<file path="config.mk">
export PLATFORM = ihp-sg13g2
export DESIGN_NAME = uart_rx
export DESIGN_NICKNAME = d
export VERILOG_FILES = /design/src/rtl/uart_pkg.sv /design/src/rtl/uart_rx_sync2.sv /design/src/rtl/uart_rx.sv
export SDC_FILE = /design/constraint.sdc
export NUM_CORES = 1
export LEC_CHECK = 0
export ABC_AREA = 1
export BUFFER_PORTS_ARGS = -buffer_cell sg13g2_buf_2
export CAP_MARGIN = 20
export CORE_ASPECT_RATIO = 1.1
export CORE_UTILIZATION = 35
export CTS_BUF_LIST = sg13g2_buf_4
export CTS_CLUSTER_SIZE = 4
export DETAILED_ROUTE_END_ITERATION = 12
export HOLD_SLACK_MARGIN = 0.08
export RECOVER_POWER = 100
export SLEW_MARGIN = 20
export SYNTH_ARGS = -nofsm -noshare
export SYNTH_HDL_FRONTEND = slang
export SYNTH_HIERARCHICAL = 1
export SYNTH_SLANG_ARGS = --single-unit
</file>
<file path="constraint.sdc">
create_clock -name clk -period 2.1 [get_ports clk]
set_clock_uncertainty 0.15 [all_clocks]
set_input_delay 0.21 -clock clk [delete_from_list [all_inputs] [get_ports clk]]
set_output_delay 0.21 -clock clk [all_outputs]
set_load 0.005 [all_outputs]
</file>
<file path="src/rtl/uart_pkg.sv">
// Shared UART definitions: receiver FSM state encoding and serial frame
// line levels. Kept separate so the transmitter can reuse them.
package uart_pkg;

    typedef enum logic [1:0] {
        IDLE  = 2'd0,
        START = 2'd1,
        DATA  = 2'd2,
        STOP  = 2'd3
    } uart_state_e;

    localparam logic START_LVL = 1'b0;
    localparam logic STOP_LVL  = 1'b1;
    localparam logic IDLE_LVL  = 1'b1;

endpackage

</file>
<file path="src/rtl/uart_rx_sync2.sv">
// sync2: two-flop synchronizer bringing the asynchronous serial line into
// the clk domain. Both flops reset to the idle line level so a reset never
// looks like a start bit.
//   clk   : clock
//   rst_n : async active-low reset
//   d     : asynchronous input
//   q     : synchronized output
module sync2
    import uart_pkg::*;
(
    input  logic clk,
    input  logic rst_n,
    input  logic d,
    output logic q
);

    logic meta;

    always_ff @(posedge clk or negedge rst_n) begin
        if (!rst_n) begin
            meta <= IDLE_LVL;
            q    <= IDLE_LVL;
        end else begin
            meta <= d;
            q    <= meta;
        end
    end

endmodule

</file>
<file path="src/rtl/uart_rx.sv">
// uart_rx: serial receiver, start bit / WIDTH data bits LSB first / one
// stop bit, CLKS_PER_BIT clocks per bit, sampling at mid-bit.
//   clk          : clock, all state on rising edge
//   rst_n        : async active-low reset
//   uart_rx_line : serial input, idle high, asynchronous to clk
//   rx_data      : last good byte, stable while rx_valid=1
//   rx_valid     : rx_data holds an unconsumed byte
//   rx_ready     : consumer accepts rx_data
//   frame_err    : one-cycle pulse when the stop bit is sampled low
//   overrun      : one-cycle pulse when a good frame is dropped because the
//                  previous byte was still unconsumed
module uart_rx
    import uart_pkg::*;
#(
    parameter int WIDTH        = 8,
    parameter int CLKS_PER_BIT = 2
) (
    input  logic             clk,
    input  logic             rst_n,
    input  logic             uart_rx_line,
    output logic [WIDTH-1:0] rx_data,
    output logic             rx_valid,
    input  logic             rx_ready,
    output logic             frame_err,
    output logic             overrun
);

    localparam int IDX_W = (WIDTH > 1) ? $clog2(WIDTH) : 1;
    localparam int TMR_W = $clog2(CLKS_PER_BIT);

    // Timer counts down to 0; the sample happens in the cycle it reads 0.
    // Loading N puts the sample N+1 cycles after the load.
    localparam logic [TMR_W-1:0] HALF_LD  = TMR_W'(CLKS_PER_BIT / 2 - 1);
    localparam logic [TMR_W-1:0] FULL_LD  = TMR_W'(CLKS_PER_BIT - 1);
    localparam logic [IDX_W-1:0] LAST_IDX = IDX_W'(WIDTH - 1);

    logic             rxs;
    uart_state_e      state;
    logic [TMR_W-1:0] timer;
    logic [IDX_W-1:0] bit_idx;
    logic [WIDTH-1:0] shreg;
    // Set after a low stop sample: remain in STOP until the line returns high.
    logic             stop_err;

    sync2 u_sync (
        .clk   (clk),
        .rst_n (rst_n),
        .d     (uart_rx_line),
        .q     (rxs)
    );

    always_ff @(posedge clk or negedge rst_n) begin
        if (!rst_n) begin
            state     <= IDLE;
            timer     <= '0;
            bit_idx   <= '0;
            shreg     <= '1;
            stop_err  <= 1'b0;
            rx_data   <= '0;
            rx_valid  <= 1'b0;
            frame_err <= 1'b0;
            overrun   <= 1'b0;
        end else begin
            frame_err <= 1'b0;
            overrun   <= 1'b0;
            // Consumption clear; a frame completing this cycle overrides it.
            if (rx_valid && rx_ready)
                rx_valid <= 1'b0;

            case (state)
                IDLE: begin
                    if (rxs == START_LVL) begin
                        state <= START;
                        timer <= HALF_LD;
                    end
                end
                START: begin
                    if (timer != '0) begin
                        timer <= timer - 1'b1;
                    end else if (rxs != START_LVL) begin
                        state <= IDLE;           // glitch, not a real start
                    end else begin
                        state   <= DATA;
                        bit_idx <= '0;
                        timer   <= FULL_LD;
                    end
                end
                DATA: begin
                    if (timer != '0) begin
                        timer <= timer - 1'b1;
                    end else begin
                        shreg[bit_idx] <= rxs;
                        timer          <= FULL_LD;
                        if (bit_idx == LAST_IDX)
                            state <= STOP;
                        else
                            bit_idx <= bit_idx + 1'b1;
                    end
                end
                STOP: begin
                    if (stop_err) begin
                        if (rxs == STOP_LVL) begin
                            state    <= IDLE;
                            stop_err <= 1'b0;
                        end
                    end else if (timer != '0) begin
                        timer <= timer - 1'b1;
                    end else if (rxs == STOP_LVL) begin
                        // Good frame; IDLE next cycle allows back-to-back starts.
                        state <= IDLE;
                        if (rx_valid && !rx_ready) begin
                            overrun <= 1'b1;
                        end else begin
                            rx_data  <= shreg;
                            rx_valid <= 1'b1;
                        end
                    end else begin
                        frame_err <= 1'b1;
                        stop_err  <= 1'b1;
                    end
                end
                default: state <= IDLE;
            endcase
        end
    end

endmodule

</file>
<file path="ihp-sg13g2_excerpts/config.mk">
# Excerpt of ihp-sg13g2/config.mk
# The design's config.mk overrides what is set with ?=.
export DONT_USE_CELLS += \
sg13g2_lgcp_1 \
sg13g2_sighold \
sg13g2_slgcp_1 \
sg13g2_dfrbp_2
export IO_PLACER_V ?= Metal2
export IO_PLACER_H ?= Metal3
export MIN_ROUTING_LAYER    ?= Metal2
export MAX_ROUTING_LAYER    ?= Metal5
</file>
<file path="ihp-sg13g2_excerpts/tech.lef">
# Excerpt of ihp-sg13g2/lef/sg13g2_tech.lef
LAYER Metal2
  TYPE ROUTING ;
  DIRECTION VERTICAL ;
  PITCH 0.48 ;
  WIDTH 0.20 ;
END Metal2
LAYER Metal3
  TYPE ROUTING ;
  DIRECTION HORIZONTAL ;
  PITCH 0.42 ;
  WIDTH 0.20 ;
END Metal3
LAYER Metal4
  TYPE ROUTING ;
  DIRECTION VERTICAL ;
  PITCH 0.48 ;
  WIDTH 0.20 ;
END Metal4
LAYER Metal5
  TYPE ROUTING ;
  DIRECTION HORIZONTAL ;
  PITCH 0.42 ;
  WIDTH 0.20 ;
END Metal5
# Excerpt of ihp-sg13g2/lef/sg13g2_stdcell.lef
SITE CoreSite
  CLASS CORE ;
  SIZE 0.48 BY 3.78 ;
END CoreSite
</file>
<file path="ihp-sg13g2_excerpts/setRC.tcl">
# Excerpt of ihp-sg13g2/setRC.tcl
# kohm/um and pF/um, for estimates until the routed wires are extracted.
set_layer_rc -layer Metal2 -resistance 2.53519E-03 -capacitance 1.69121E-04
set_layer_rc -layer Metal3 -resistance 1.54329E-03 -capacitance 1.82832E-04
set_layer_rc -layer Metal4 -resistance 6.31424E-04 -capacitance 1.66454E-04
set_layer_rc -layer Metal5 -resistance 6.84051E-04 -capacitance 8.57431E-05
set_wire_rc -signal -resistance 2.07259E-03 -capacitance 1.73072E-04
set_wire_rc -clock -resistance 2.48603E-03 -capacitance 1.44812E-04
</file>
<file path="ihp-sg13g2_excerpts/cells.lib">
/* Excerpt of the cell library that the flow read, with its values unchanged. Cells: for some kinds
   of gate, the type with the most total area after synthesis of run 1. Some cells of the worst
   setup path after layout of run 1 are included. Some of that path's arcs have their delay table,
   with only the index points near the path's slews and loads. Further tables are examples, with
   their first few index points only. Everything else is left out. */
/* ihp-sg13g2/lib/sg13g2_stdcell_typ_1p20V_25C.lib */
library (sg13g2_stdcell_typ_1p20V_25C) {
  delay_model : table_lookup;
  capacitive_load_unit (1,pf);
  leakage_power_unit : "1pW";
  time_unit : "1ns";
  voltage_unit : "1V";
  input_threshold_pct_fall : 50;
  input_threshold_pct_rise : 50;
  nom_temperature : 25;
  nom_voltage : 1.2;
  output_threshold_pct_fall : 50;
  output_threshold_pct_rise : 50;
  slew_lower_threshold_pct_fall : 20;
  slew_lower_threshold_pct_rise : 20;
  slew_upper_threshold_pct_fall : 80;
  slew_upper_threshold_pct_rise : 80;
  operating_conditions (sg13g2_stdcell_typ_1p20V_25C) {
    process : 1;
    temperature : 25;
    voltage : 1.2;
  }
  power_lut_template (POWER_7x7ds1) {
    variable_1 : input_transition_time;
    variable_2 : total_output_net_capacitance;
  }
  lu_table_template (TIMING_DELAY_7x7ds1) {
    variable_1 : input_net_transition;
    variable_2 : total_output_net_capacitance;
  }
  power_lut_template (passive_POWER_7x1ds1) {
    variable_1 : input_transition_time;
  }
  cell (sg13g2_a21oi_1) {
    area : 9.072;
    pin (Y) {
      direction : "output";
      function : "!((A1*A2)+B1)";
      max_capacitance : 0.3;
      timing () {
        related_pin : "A1";
        timing_sense : negative_unate;
        timing_type : combinational;
        cell_fall (TIMING_DELAY_7x7ds1) {
          index_1 ("0.0966, 0.174");
          index_2 ("0.001, 0.0234");
          values ( \
            "0.0686326, 0.176287", \
            "0.0868663, 0.213236" \
          );
        }
      }
    }
    pin (A1) {
      direction : "input";
      capacitance : 0.00301392;
    }
    pin (A2) {
      direction : "input";
      capacitance : 0.00304949;
    }
    pin (B1) {
      direction : "input";
      capacitance : 0.00287829;
    }
  }
  cell (sg13g2_buf_1) {
    area : 7.2576;
    pin (X) {
      direction : "output";
      function : "A";
      max_capacitance : 0.3;
      timing () {
        related_pin : "A";
        timing_sense : positive_unate;
        timing_type : combinational;
        cell_rise (TIMING_DELAY_7x7ds1) {
          index_1 ("0.174, 0.3294, 0.6408");
          index_2 ("0.0234, 0.039");
          values ( \
            "0.170779, 0.214343", \
            "0.202704, 0.246186", \
            "0.249008, 0.292117" \
          );
        }
      }
    }
    pin (A) {
      direction : "input";
      capacitance : 0.00226339;
    }
  }
  cell (sg13g2_dfrbpq_1) {
    area : 48.9888;
    cell_leakage_power : 510.516;
    pin (Q) {
      direction : "output";
      function : "IQ";
      max_capacitance : 0.3;
      timing () {
        related_pin : "CLK";
        timing_sense : non_unate;
        timing_type : rising_edge;
        cell_rise (TIMING_DELAY_7x7ds1) {
          index_1 ("0.0186, 0.0966, 0.174");
          index_2 ("0.001, 0.0234, 0.039, 0.0648");
          values ( \
            "0.156312, 0.221556, 0.264872, 0.336742", \
            "0.193883, 0.259702, 0.303134, 0.374646", \
            "0.219552, 0.28525, 0.328671, 0.400172" \
          );
        }
      }
    }
    pin (CLK) {
      direction : "input";
      capacitance : 0.00276968;
      internal_power () {
        rise_power (passive_POWER_7x1ds1) {
          index_1 ("0.0186, 0.0966");
          values ( \
            "0.0110468, 0.0106605" \
          );
        }
      }
    }
    pin (D) {
      direction : "input";
      capacitance : 0.00141962;
    }
    pin (RESET_B) {
      direction : "input";
      capacitance : 0.00508666;
    }
    ff (IQ,IQN) {
      clear : "RESET_B'";
      clocked_on : "CLK";
      next_state : "D";
    }
  }
  cell (sg13g2_nand2_1) {
    area : 7.2576;
    cell_leakage_power : 81.2456;
    pin (Y) {
      direction : "output";
      function : "!(A*B)";
      max_capacitance : 0.3;
      timing () {
        related_pin : "A";
        timing_sense : negative_unate;
        timing_type : combinational;
        cell_fall (TIMING_DELAY_7x7ds1) {
          index_1 ("0.0966, 0.174, 0.3294");
          index_2 ("0.001, 0.0234");
          values ( \
            "0.0529312, 0.165599", \
            "0.0657727, 0.201198", \
            "0.083334, 0.257155" \
          );
        }
      }
    }
    pin (A) {
      direction : "input";
      capacitance : 0.00288593;
    }
    pin (B) {
      direction : "input";
      capacitance : 0.00297812;
    }
  }
  cell (sg13g2_nor2_1) {
    area : 7.2576;
    cell_leakage_power : 82.9235;
    pin (Y) {
      direction : "output";
      function : "!(A+B)";
      max_capacitance : 0.3;
      timing () {
        related_pin : "B";
        timing_sense : negative_unate;
        timing_type : combinational;
        cell_rise (TIMING_DELAY_7x7ds1) {
          index_1 ("0.0186, 0.0966, 0.174");
          index_2 ("0.001, 0.0234, 0.039");
          values ( \
            "0.0354437, 0.167884, 0.257977", \
            "0.0583183, 0.203188, 0.293381", \
            "0.0706742, 0.236449, 0.327929" \
          );
        }
      }
      internal_power () {
        related_pin : "B";
        rise_power (POWER_7x7ds1) {
          index_1 ("0.0186, 0.0966, 0.174");
          index_2 ("0.001, 0.0234");
          values ( \
            "0.00214703, 0.00254861", \
            "0.00206685, 0.00230515", \
            "0.00221496, 0.00228389" \
          );
        }
      }
    }
    pin (A) {
      direction : "input";
      capacitance : 0.00304068;
    }
    pin (B) {
      direction : "input";
      capacitance : 0.00291906;
    }
  }
  cell (sg13g2_nor4_1) {
    area : 10.8864;
    pin (Y) {
      direction : "output";
      function : "!(A+B+C+D)";
      max_capacitance : 0.3;
      timing () {
        related_pin : "D";
        timing_sense : negative_unate;
        timing_type : combinational;
        cell_rise (TIMING_DELAY_7x7ds1) {
          index_1 ("0.0966, 0.174");
          index_2 ("0.001, 0.0234");
          values ( \
            "0.0957404, 0.36616", \
            "0.114737, 0.393262" \
          );
        }
      }
    }
    pin (A) {
      direction : "input";
      capacitance : 0.00298675;
    }
    pin (B) {
      direction : "input";
      capacitance : 0.003003;
    }
    pin (C) {
      direction : "input";
      capacitance : 0.00297233;
    }
    pin (D) {
      direction : "input";
      capacitance : 0.00283259;
    }
  }
}
</file>
# ---- Cells and area after synthesis of run 1, for the excerpt's cell types
# cell count total_area_um2
set synth_cell_usage {}
lappend synth_cell_usage {dfrbpq_1 28 1371.7}
lappend synth_cell_usage {nor2_1 31 225.0}
lappend synth_cell_usage {nand2_1 26 188.7}
lappend synth_cell_usage {a21oi_1 19 172.4}
lappend synth_cell_usage {buf_1 2 14.5}
lappend synth_cell_usage {nor4_1 1 10.9}
lappend synth_cell_usage {{other types (10)} 38 328.4}
lappend synth_cell_usage {total 145 2311.5}

# ---- Slew, load and delay along the final worst setup path of run 1
# Extracted parasitics: loads include the wires, and delays are computed at the effective capacitance, not at the whole load.
dict set report layout_path_start {
  path_type {flip-flop to flip-flop}
  launch_clk_at_ns 0.1911
}
# cell pins edge_in_out wire_delay_in_ns input_transition_ns fanout output_load_pF cell_delay_ns out_arrival_ns
set layout_arcs {}
lappend layout_arcs {dfrbpq_1 {CLK -> Q} {rise -> rise} 0.0000 0.0458 6 0.0265 0.2434 0.4346}
lappend layout_arcs {nand2_1 {A -> Y} {rise -> fall} 0.0002 0.1133 4 0.0159 0.1340 0.5687}
lappend layout_arcs {nor4_1 {D -> Y} {fall -> rise} 0.0002 0.1138 3 0.0145 0.2637 0.8326}
lappend layout_arcs {buf_1 {A -> X} {rise -> rise} 0.0002 0.2939 8 0.0371 0.2331 1.0659}
lappend layout_arcs {a21oi_1 {A1 -> Y} {rise -> fall} 0.0003 0.1577 1 0.0039 0.0990 1.1652}
lappend layout_arcs {nor2_1 {B -> Y} {fall -> rise} 0.0000 0.0660 1 0.0031 0.0626 1.2278}
dict set report layout_path_end {
  arrival_time_ns 1.2278
  required_ns 2.0214
  slack_ns 0.7936
}

==> results of run 1 <==
[cells by family after synthesis]
kind of cell,after synthesis
flip-flops,28
buffers and inverters,14
AO/OA/AOI/OAI,22
AND/OR/NAND/NOR,80
XOR/XNOR,1
[cell usage after synthesis]
cell	number	area share [%]
a21oi_1	19	7.5
buf_1	2	0.63
dfrbpq_1	28	59
inv_1	9	2.1
inv_2	3	0.94
nand2_1	26	8.2
nand2_2	2	0.94
nand2b_1	2	0.78
nand3_1	6	2.4
nor2_1	31	9.7
nor2b_1	9	3.5
nor3_1	2	0.78
nor4_1	1	0.47
nor4_2	1	0.94
o21ai_1	3	1.2
xnor2_1	1	0.63
[cell type report]
cell class,count,area (µm²)
flip-flops and latches,28,1372
multi-input cells,103,840.1
inverters,12,70.76
repair buffers,23,186.9
fillers,410,3845
clock buffers,5,72.58
[final timing paths]
path                          endpoint  cells past startpoint  slack, ns
max in group asynchronous   rx_data[2]                      3       1.23
min in group asynchronous  u_sync/meta                      1       0.15
max                         rx_data[7]                      5       0.79
min                            overrun                      3       0.09
min reg2reg                 rx_data[4]                      2       0.13
max reg2reg                 rx_data[7]                      5       0.79
[flip-flops by register name, indices dropped and copies added, names as in the netlist]
| register | count |
|---|---|
| frame_err | 1 |
| rx_valid | 1 |
| timer | 1 |
| u_sync/q | 1 |
| bit_idx | 3 |
| overrun | 1 |
| state | 2 |
| u_sync/meta | 1 |
| shreg | 8 |
| rx_data | 8 |
| stop_err | 1 |
[tightest hold or removal path, delay by kind of cell]
family | cells | cell delay [ns]
buf+inv | 1 | 0.05
simple gates | 2 | 0.14
[power by group]
| part | total, mW | internal [mW] | switching, mW |
|---|---|---|---|
| combinational | 0.308 | 0.133 | 0.175 |
| sequential | 1.02 | 0.945 | 0.0711 |
| clock | 0.188 | 0.0879 | 0.0996 |
[stage by stage]
stage / hold WS, ns / instances / power [mW] / util, %
final: 0.08815 / 171 / 1.512 / 39.80
after global routing: 0.1022 / 171 / 1.600 / 39.80
after CTS: 0.08367 / 171 / 1.550 / 40.40
after detailed placement: 0.04208 / 164 / 1.360 / 38.75
after global placement: 0.04365 / 164 / 1.343 / 38.75
after floorplan: 0.03358 / 145 / 1.230 / -
[metal layers]
metal / track usage, % / vias to the layer above / routed length (µm)
Metal1: - / 538 / -
Metal2: 8.800 / 423 / 1692
Metal3: 5.609 / 6 / 1388
Metal4: 0 / 0 / 25
Metal5: 0 / - / 0
[timing repair]
| item | 4_1_cts | 5_1_grt |
|---|---|---|
| resized for setup | 0 | 0 |
| hold endpoints to repair | 2 | 0 |
| hold buffers | 2 | 0 |
==> out/metrics.csv, run 1 <==
metric;value;unit
relSlewSlack;88.28;%
cts_buffer_depth;2;
drt_iter0_drc;29;
synth-simple-area-share;27.71;%
ant_nets;0;
syn_nets;149;
cpMaxStageDelayCell;nor4_1;
hold_viol_final;0;
worstPathBufferInverterCount;1;
clk_latency;0.19;ns
final_common_cell;nor2_1;
grt-ovfl-total;0;
core-area;6387;µm²
pre_cts_slack;0.9197;ns
crit_fanout;8;
crit_family;simple AND/OR/NAND/NOR gates;
wirelength;3.107;mm
syn_inst;145;
drv_fanout;0;
path_cells;nand2_1 > nor4_1 > buf_1 > a21oi_1 > nor2_1;
diodes;0;
power_density;594.9;nW/µm²
rows;22;
post_drt_wl_per_cell;18.17;µm
maxSlewViolCount;0;
cts.htree.levels;2;
die_h;120.2;µm
syn2layout_area_growth;9.968;%
crit_required;2.02;ns
drive_gt1_share;5.848;%
tritoncts;done;
critPathKind;flop to flop;
rsz0062_at_grt;no;
synth-compound-area-share;8.634;%
hp-start;rx_ready;
grt_first_pass_wirelength;5.292;mm
max_cap_viol_count;0;
route.detailed.drc;0;
dieArea;13520;µm²
dp_hpwl;2.493;mm
synth.yosys.seq_area_share;59.34;%
grt_pass1_vias;966;
dr.pass1.iters;4;
antenna_found_initial;0;
leakagePower;248.0;nW
synth.distinct_cells;16;
post-cts-setup-buffer-count;0;
ir_drop;0.003085;V
cp-end-kind;flop;
initial_utilization;36.19;%
crit_path_start_kind;flop;
avgSynthCellArea;15.94;µm²
mostFrequentLayoutCells;nor2_1 (31), dfrbpq_1 (28), nand2_1 (27);
ios;15;
synth_area;2312;µm²
cts_root_buffer;buf_4;
muxShareOfSynthArea;0;%
period_share;62.21;%
finalNetCount;177;
hold_class;input port to flop;
fmax;0.7655;GHz
port_buffers;14;
cts_buffers;5;
worstPathArrival;1.23;ns
grt_usage;3.505;%
r2r-start;state[1];
placed_area;2475;µm²
die_width;112.5;µm
tightest_slew;0.2939;ns
outcome;completed;
setup_violations;0;
synth_seq_cells;28;
place.gp.congestion;0.4585;
crit_path_start;state[1];
grt_max_degree;9;
setup_ws;0.7936;ns
cpPeakStageDelay;0.26;ns
vias_per_cell;5.655;
min_period;1.306;ns
synth_comb_area_leader;simple AND/OR/NAND/NOR gates;
vias;967;
cts_sinks;28;
finalSetupTns;0;ns
synth_xor_area_share;0.6279;%
yosysWarnings;4;
design_area;2542;µm²
tap_cells;0;
path_clk_slew;0.05;ns
Power figures use the tool's default switching activity.
==> run 2: changes to the inputs <==
ABC_AREA = 0   (was 1)
clock period = 1.13 ns   (was 2.1 ns; I/O delays follow)
==> run 2 against run 1 <==
Against the previous run:
- utilization up 1.9 points
- flip-flop and latch count is the same
- clock power increased by 87%
- via count fell by 12%
- maximum frequency rose by 23%
- global-route usage shrank 0.11 points
- worst setup slack worse by 0.72 ns
- cell count fell by 13%
- power increased by 110%
- non-clock buffer count up 9
- worst hold slack improved by 0.046 ns
- largest power group unchanged
==> out/metrics.csv, run 2 <==
metric;value;unit;change
fmax;0.9440;GHz;was 0.7655 GHz
vias_per_cell;5.698;;was 5.655
path_clk_slew;0.05;ns;about the same
hp-start;rx_data[0];;was rx_ready
grt-ovfl-total;0;;unchanged
relSlewSlack;91.16;%;was 88.28%
core-area;5944;µm²;was 6387 µm²
tightest_slew;0.2216;ns;was 0.2939 ns
cts_sinks;28;;unchanged
outcome;completed;;unchanged
synth_area_leaders;dfrbpq_1 (63%), nand2_1 (6.3%), o21ai_1 (6.2%);;was dfrbpq_1 (59%), nor2_1 (9.7%), nand2_1 (8.2%)
die_h;117.8;µm;was 120.2 µm
post-route-util;41.73;%;was 39.80%
place.gp.congestion;0.4355;;was 0.4585
instances_no_fill;149;;was 171
diodes;0;;unchanged
mostFrequentLayoutCells;dfrbpq_1 (26), buf_1 (24), nand2_1 (19);;was nor2_1 (31), dfrbpq_1 (28), nand2_1 (27)
worstPathArrival;0.97;ns;was 1.23 ns
crit_fanout;8;;unchanged
syn_inst;116;;was 145
grt_first_pass_wirelength;4.788;mm;was 5.292 mm
hold_viol_final;0;;unchanged
dp.cells;137;;was 164
synth_commonest_cells;dfrbpq_1 (28), nand2_1 (19), o21ai_1 (15), nor2_1 (8), nand3_1 (7);;was nor2_1 (31), dfrbpq_1 (28), nand2_1 (26), a21oi_1 (19)
clk_latency;0.19;ns;about the same
swShare;23.32;%;was 22.86%
min_to;rx_data[0];;was overrun
cp-end-kind;flop;;unchanged
syn_nets;120;;was 149
crit_required;1.04;ns;was 2.02 ns
synth_seq_cells;28;;unchanged
setup_ws;0.07065;ns;was 0.7936 ns
ios;15;;unchanged
setup_violations;0;;unchanged
avgSynthCellArea;18.80;µm²;was 15.94 µm²
final_common_cell;dfrbpq_1;;was nor2_1
p_int;2.398;mW;was 1.166 mW
tap_cells;0;;unchanged
yosysWarnings;4;;unchanged
synth.distinct_cells;20;;was 16
layout.area.seq;1375;µm²;was 1372 µm²
vias;849;;was 967
cts_root_buffer;buf_4;;unchanged
maxSlewViolCount;0;;unchanged
initial_utilization;36.69;%;was 36.19%
synth.yosys.seq_area_share;62.90;%;was 59.34%
fill_cells;369;;was 410
multiInputGateArea;722.1;µm²;was 840.1 µm²
max_cap_viol_count;0;;unchanged
synth_top_flop_cell;dfrbpq_1;;unchanged
syn2layout_area_growth;13.73;%;was 9.968%
placed_area;2339;µm²;was 2475 µm²
post_drt_wl_per_cell;19.38;µm;was 18.17 µm
critPathKind;flop to flop;;unchanged
reg2reg_slack;0.07;ns;was 0.79 ns
drive_gt1_share;10.07;%;was 5.848%
die_width;110.3;µm;was 112.5 µm
port_buffers;14;;unchanged
whs;0.1342;ns;was 0.08815 ns
grt_pass1_vias;829;;was 966
hold_class;flop to flop;;was input port to flop
power_frac_clock;11.3;%;was 12.4%
min_period;1.059;ns;was 1.306 ns
tritoncts;done;;unchanged
cts.htree.levels;2;;unchanged
r2r-end;rx_data[6];;was rx_data[7]
r2r-start;state[1];;unchanged
p_seq_share;66.5;%;was 67.2%
leakagePower;227.5;nW;was 248.0 nW
switchingPower;0.7293;mW;was 0.3457 mW
ir_drop;0.005263;V;was 0.003085 V
drv_fanout;0;;unchanged
cts_buffers;5;;unchanged
crit_path_start_kind;flop;;unchanged
ant_nets;0;;unchanged
synth.top_cell.area_share;62.90;%;was 59.34%
dieArea;12990;µm²;was 13520 µm²
route.detailed.drc;0;;unchanged
antenna_found_initial;0;;unchanged
grt_usage;3.394;%;was 3.505%
dp_hpwl;2.255;mm;was 2.493 mm
reg_top3;rx_data x8, shreg x8, bit_idx x3;;unchanged
finalSetupTns;0;ns;unchanged
grt_max_degree;9;;unchanged
finalNetCount;155;;was 177
synth_area;2181;µm²;was 2312 µm²
dr.pass1.iters;4;;unchanged
cts_buffer_depth;2;;unchanged
combPwrFrac;22.3;%;was 20.4%
wirelength;2.888;mm;was 3.107 mm
pre_cts_slack;0.02320;ns;was 0.9197 ns
rows;21;;was 22
drt_iter0_drc;37;;was 29
rr_worst_depth;5;;unchanged
design_area;2480;µm²;was 2542 µm²
power_density;1261;nW/µm²;was 594.9 nW/µm²
power.total;3.127;mW;was 1.512 mW
period_share;93.75;%;was 62.21%
whs_path_depth;2;;was 3
synth_top_cell_by_area;dfrbpq_1;;unchanged
synth_most_common_cell;dfrbpq_1;;was nor2_1
==> run 2: cell types whose count changed after synthesis, moves of 2 or more <==
cell	previous run	this run
and2_1	0	4
nand2_1	26	19
a21oi_1	19	5
nand4_1	0	2
buf_4	0	3
a22oi_1	0	3
inv_1	9	4
mux2_1	0	4
nor2b_1	9	3
buf_1	2	0
nand2_2	2	0
o21ai_1	3	15
nor2_1	31	8
==> run 2: per-layer routing <==
layer / track usage, % / routed length (µm) / vias to the layer above / part of all wire, %
Metal4: 0 / 9 / 0 / 0.31
Metal1: - / - / 485 / -
Metal2: 8.652 / 1645 / 362 / 57
Metal5: 0 / 0 / - / 0
Metal3: 5.349 / 1232 / 2 / 43
==> run 2: area by class of cell <==
class,count,share of cell area (%)
multi-input combinational,78,29.11
timing repair buffer,32,11.12
sequential,28,55.45
clock buffer,5,2.926
inverter,6,1.390
==> run 2: what timing repair did <==
action | 4_1_cts | 5_1_grt
setup buffers | 0 | 3
resized for setup | 0 | 3
endpoints found under the hold margin | 8 | 0
hold buffers | 4 | 0
endpoints found under the setup margin | 0 | 9
==> run 2: power by group through the flow <==
stage                     sequential [mW]  clock (mW)  combinational, mW
after floorplan                      2.05           0              0.495
after global placement               2.09           0              0.700
after detailed placement             2.11           0              0.708
after CTS                            2.08       0.367              0.729
after global routing                 2.12       0.403              0.800
final                                2.08       0.352              0.697
==> run 2: cells by family after synthesis <==
logic type / Yosys count / synth area share [%]
and+or+nand+nor: 51 / 19.88
DFF: 28 / 62.90
AOI/OAI and AO/OA: 23 / 9.812
buffers and inverters: 10 / 4.077
muxes: 4 / 3.328
==> run 2: how the worst max path moves through the flow <==
stage            endpoint  cells past startpoint  slack [ns]  startpoint
2_1_floorplan  rx_data[1]                      6        0.12    state[0]
3_3_place_gp   rx_data[0]                      6        0.06    state[1]
3_5_place_dp   rx_data[6]                      5        0.02    state[1]
4_1_cts        rx_data[6]                      5        0.01    state[1]
5_1_grt        rx_data[6]                      5      -0.001    state[1]
6_report       rx_data[6]                      5        0.07    state[1]
==> run 2: worst max-delay path: stages (launching register included) <==
cell	delay [ns]
dfrbpq_2	0.22
and2_2	0.13
nand4_1	0.10
buf_2	0.12
buf_2	0.11
o21ai_1	0.10
==> run 3: changes to the inputs <==
CTS_BUF_LIST = sg13g2_buf_8   (was sg13g2_buf_4)
GPL_TIMING_DRIVEN = 1   (was default)
==> run 3 against run 2 <==
Against the previous run:
- sequential share of layout area fell by 1.0 points
- worst setup slack got worse by 0.0043 ns
- highest routed layer is now Metal3
- flip-flop and latch count unchanged
- power grew 6.4%
- cell count unchanged
- clock power up 53%
- global-route usage about the same
- clock-buffer cell count unchanged
- utilization is 0.76 points higher
- largest cell class unchanged
- wire length up 2.1%
- via count is 0.12% higher
- maximum frequency is 0.40% lower
==> out/metrics.csv, run 3 (synthesis results as in run 2) <==
metric;value;unit;change
outcome;completed;;unchanged
clk_latency;0.14;ns;was 0.19 ns
dp_hpwl;2.255;mm;unchanged
place.gp.congestion;0.4355;;unchanged
die_h;117.8;µm;unchanged
min_to;rx_data[0];;unchanged
hold_viol_final;0;;unchanged
tap_cells;0;;unchanged
min_period;1.064;ns;was 1.059 ns
relSlewSlack;91.25;%;was 91.16%
ios;15;;unchanged
r2r-start;state[1];;unchanged
grt_usage;3.346;%;was 3.394%
dr.pass1.iters;4;;unchanged
die_width;110.3;µm;unchanged
grt_max_degree;9;;unchanged
crit_path_start_kind;input port;;was flop
cts_buffer_depth;2;;unchanged
mostFrequentLayoutCells;dfrbpq_1 (26), buf_1 (24), nand2_1 (19);;unchanged
combPwrFrac;21.1;%;was 22.3%
diodes;0;;unchanged
rr_worst_depth;5;;unchanged
reg2reg_slack;0.07;ns;about the same
whs_path_depth;1;;was 2
drv_fanout;0;;unchanged
drt_iter0_drc;40;;was 37
rows;21;;unchanged
worstPathArrival;0.87;ns;was 0.97 ns
path_clk_slew;0.03;ns;was 0.05 ns
r2r-end;rx_data[6];;unchanged
grt_pass1_vias;829;;unchanged
drive_gt1_share;10.07;%;unchanged
whs;0.1289;ns;was 0.1342 ns
port_buffers;14;;unchanged
vias;850;;was 849
power_density;1317;nW/µm²;was 1261 nW/µm²
initial_utilization;36.69;%;unchanged
p_int;2.567;mW;was 2.398 mW
leakagePower;226.1;nW;was 227.5 nW
period_share;94.13;%;was 93.75%
crit_required;0.94;ns;was 1.04 ns
power_frac_clock;16.2;%;was 11.3%
swShare;22.83;%;was 23.32%
cts_sinks;28;;unchanged
hold_class;flop to flop;;unchanged
critPathKind;input port to async pin;;was flop to flop
ant_nets;0;;unchanged
cts_buffers;5;;unchanged
p_seq_share;62.8;%;was 66.5%
tightest_slew;0.2195;ns;was 0.2216 ns
setup_violations;0;;unchanged
fmax;0.9402;GHz;was 0.9440 GHz
core-area;5944;µm²;unchanged
syn2layout_area_growth;15.81;%;was 13.73%
tritoncts;done;;unchanged
vias_per_cell;5.705;;was 5.698
cts.htree.levels;2;;unchanged
crit_fanout;8;;unchanged
final_common_cell;dfrbpq_1;;unchanged
max_cap_viol_count;0;;unchanged
grt-ovfl-total;0;;unchanged
finalNetCount;155;;unchanged
antenna_found_initial;0;;unchanged
cts_root_buffer;buf_8;;was buf_4
cp-end-kind;async pin;;was flop
finalSetupTns;0;ns;unchanged
wirelength;2.950;mm;was 2.888 mm
ir_drop;0.006411;V;was 0.005263 V
post_drt_wl_per_cell;19.80;µm;was 19.38 µm
dieArea;12990;µm²;unchanged
switchingPower;0.7593;mW;was 0.7293 mW
maxSlewViolCount;0;;unchanged
grt_first_pass_wirelength;4.773;mm;was 4.788 mm
reg_top3;rx_data x8, shreg x8, bit_idx x3;;unchanged
hp-start;shreg[0];;was rx_data[0]
route.detailed.drc;0;;unchanged
[run 3: through the flow]
stage               cell area (µm²)  total power, mW  cells  setup WS, ns  utilization [%]
floorplan                      2181            2.548    116        0.1177                -
finish                         2526            3.327    149       0.06635            42.49
detailed placement             2339            2.814    137       0.02320            39.35
global route                   2526            3.530    149     -0.001957            42.49
CTS                            2522            3.376    146       0.01567            42.43
global placement               2339            2.789    137       0.06198            39.35
[run 3: layout make-up]
cell class | instances | area (µm²)
Timing Repair Buffer | 32 | 275.8
Sequential cell | 28 | 1375
Multi-Input combinational cell | 78 | 722.1
Fill cell | 368 | 3418
Inverter | 6 | 34.47
Clock buffer | 5 | 117.9
[run 3: worst max path at each step]
stage | from | endpoint | slack, ns | cells after the start
2_1_floorplan | state[0] | rx_data[1] | 0.12 | 6
3_3_place_gp | state[1] | rx_data[0] | 0.06 | 6
3_5_place_dp | state[1] | rx_data[6] | 0.02 | 5
4_1_cts | state[1] | rx_data[6] | 0.02 | 5
5_1_grt | state[1] | rx_data[6] | -0.002 | 5
6_report | rst_n | bit_idx[1] | 0.07 | 3
[run 3: worst max-delay path, cell delays in order]
cell           delay, ns
dlygate4sd3_1       0.34
buf_1               0.17
buf_1               0.25
[run 3: metal layers]
layer | track usage [%] | up-vias | routed length [µm]
Metal1 | - | 486 | -
Metal2 | 8.429 | 364 | 1696
Metal5 | 0 | - | 0
Metal3 | 5.349 | 0 | 1254
Metal4 | 0 | 0 | 0
[run 3: timing repair]
item,in CTS,in global routing
endpoints found under the hold margin,8,0
setup buffers,0,3
gates resized for setup,0,3
endpoints found under the setup margin,0,9
hold buffers,4,0
[run 3: power by group through the flow]
| stage | registers [mW] | logic (mW) | clock network, mW |
|---|---|---|---|
| after floorplan | 2.05 | 0.495 | 0 |
| after global placement | 2.09 | 0.700 | 0 |
| after detailed placement | 2.11 | 0.708 | 0 |
| after CTS | 2.09 | 0.729 | 0.558 |
| after global routing | 2.13 | 0.804 | 0.592 |
| final | 2.09 | 0.700 | 0.539 |
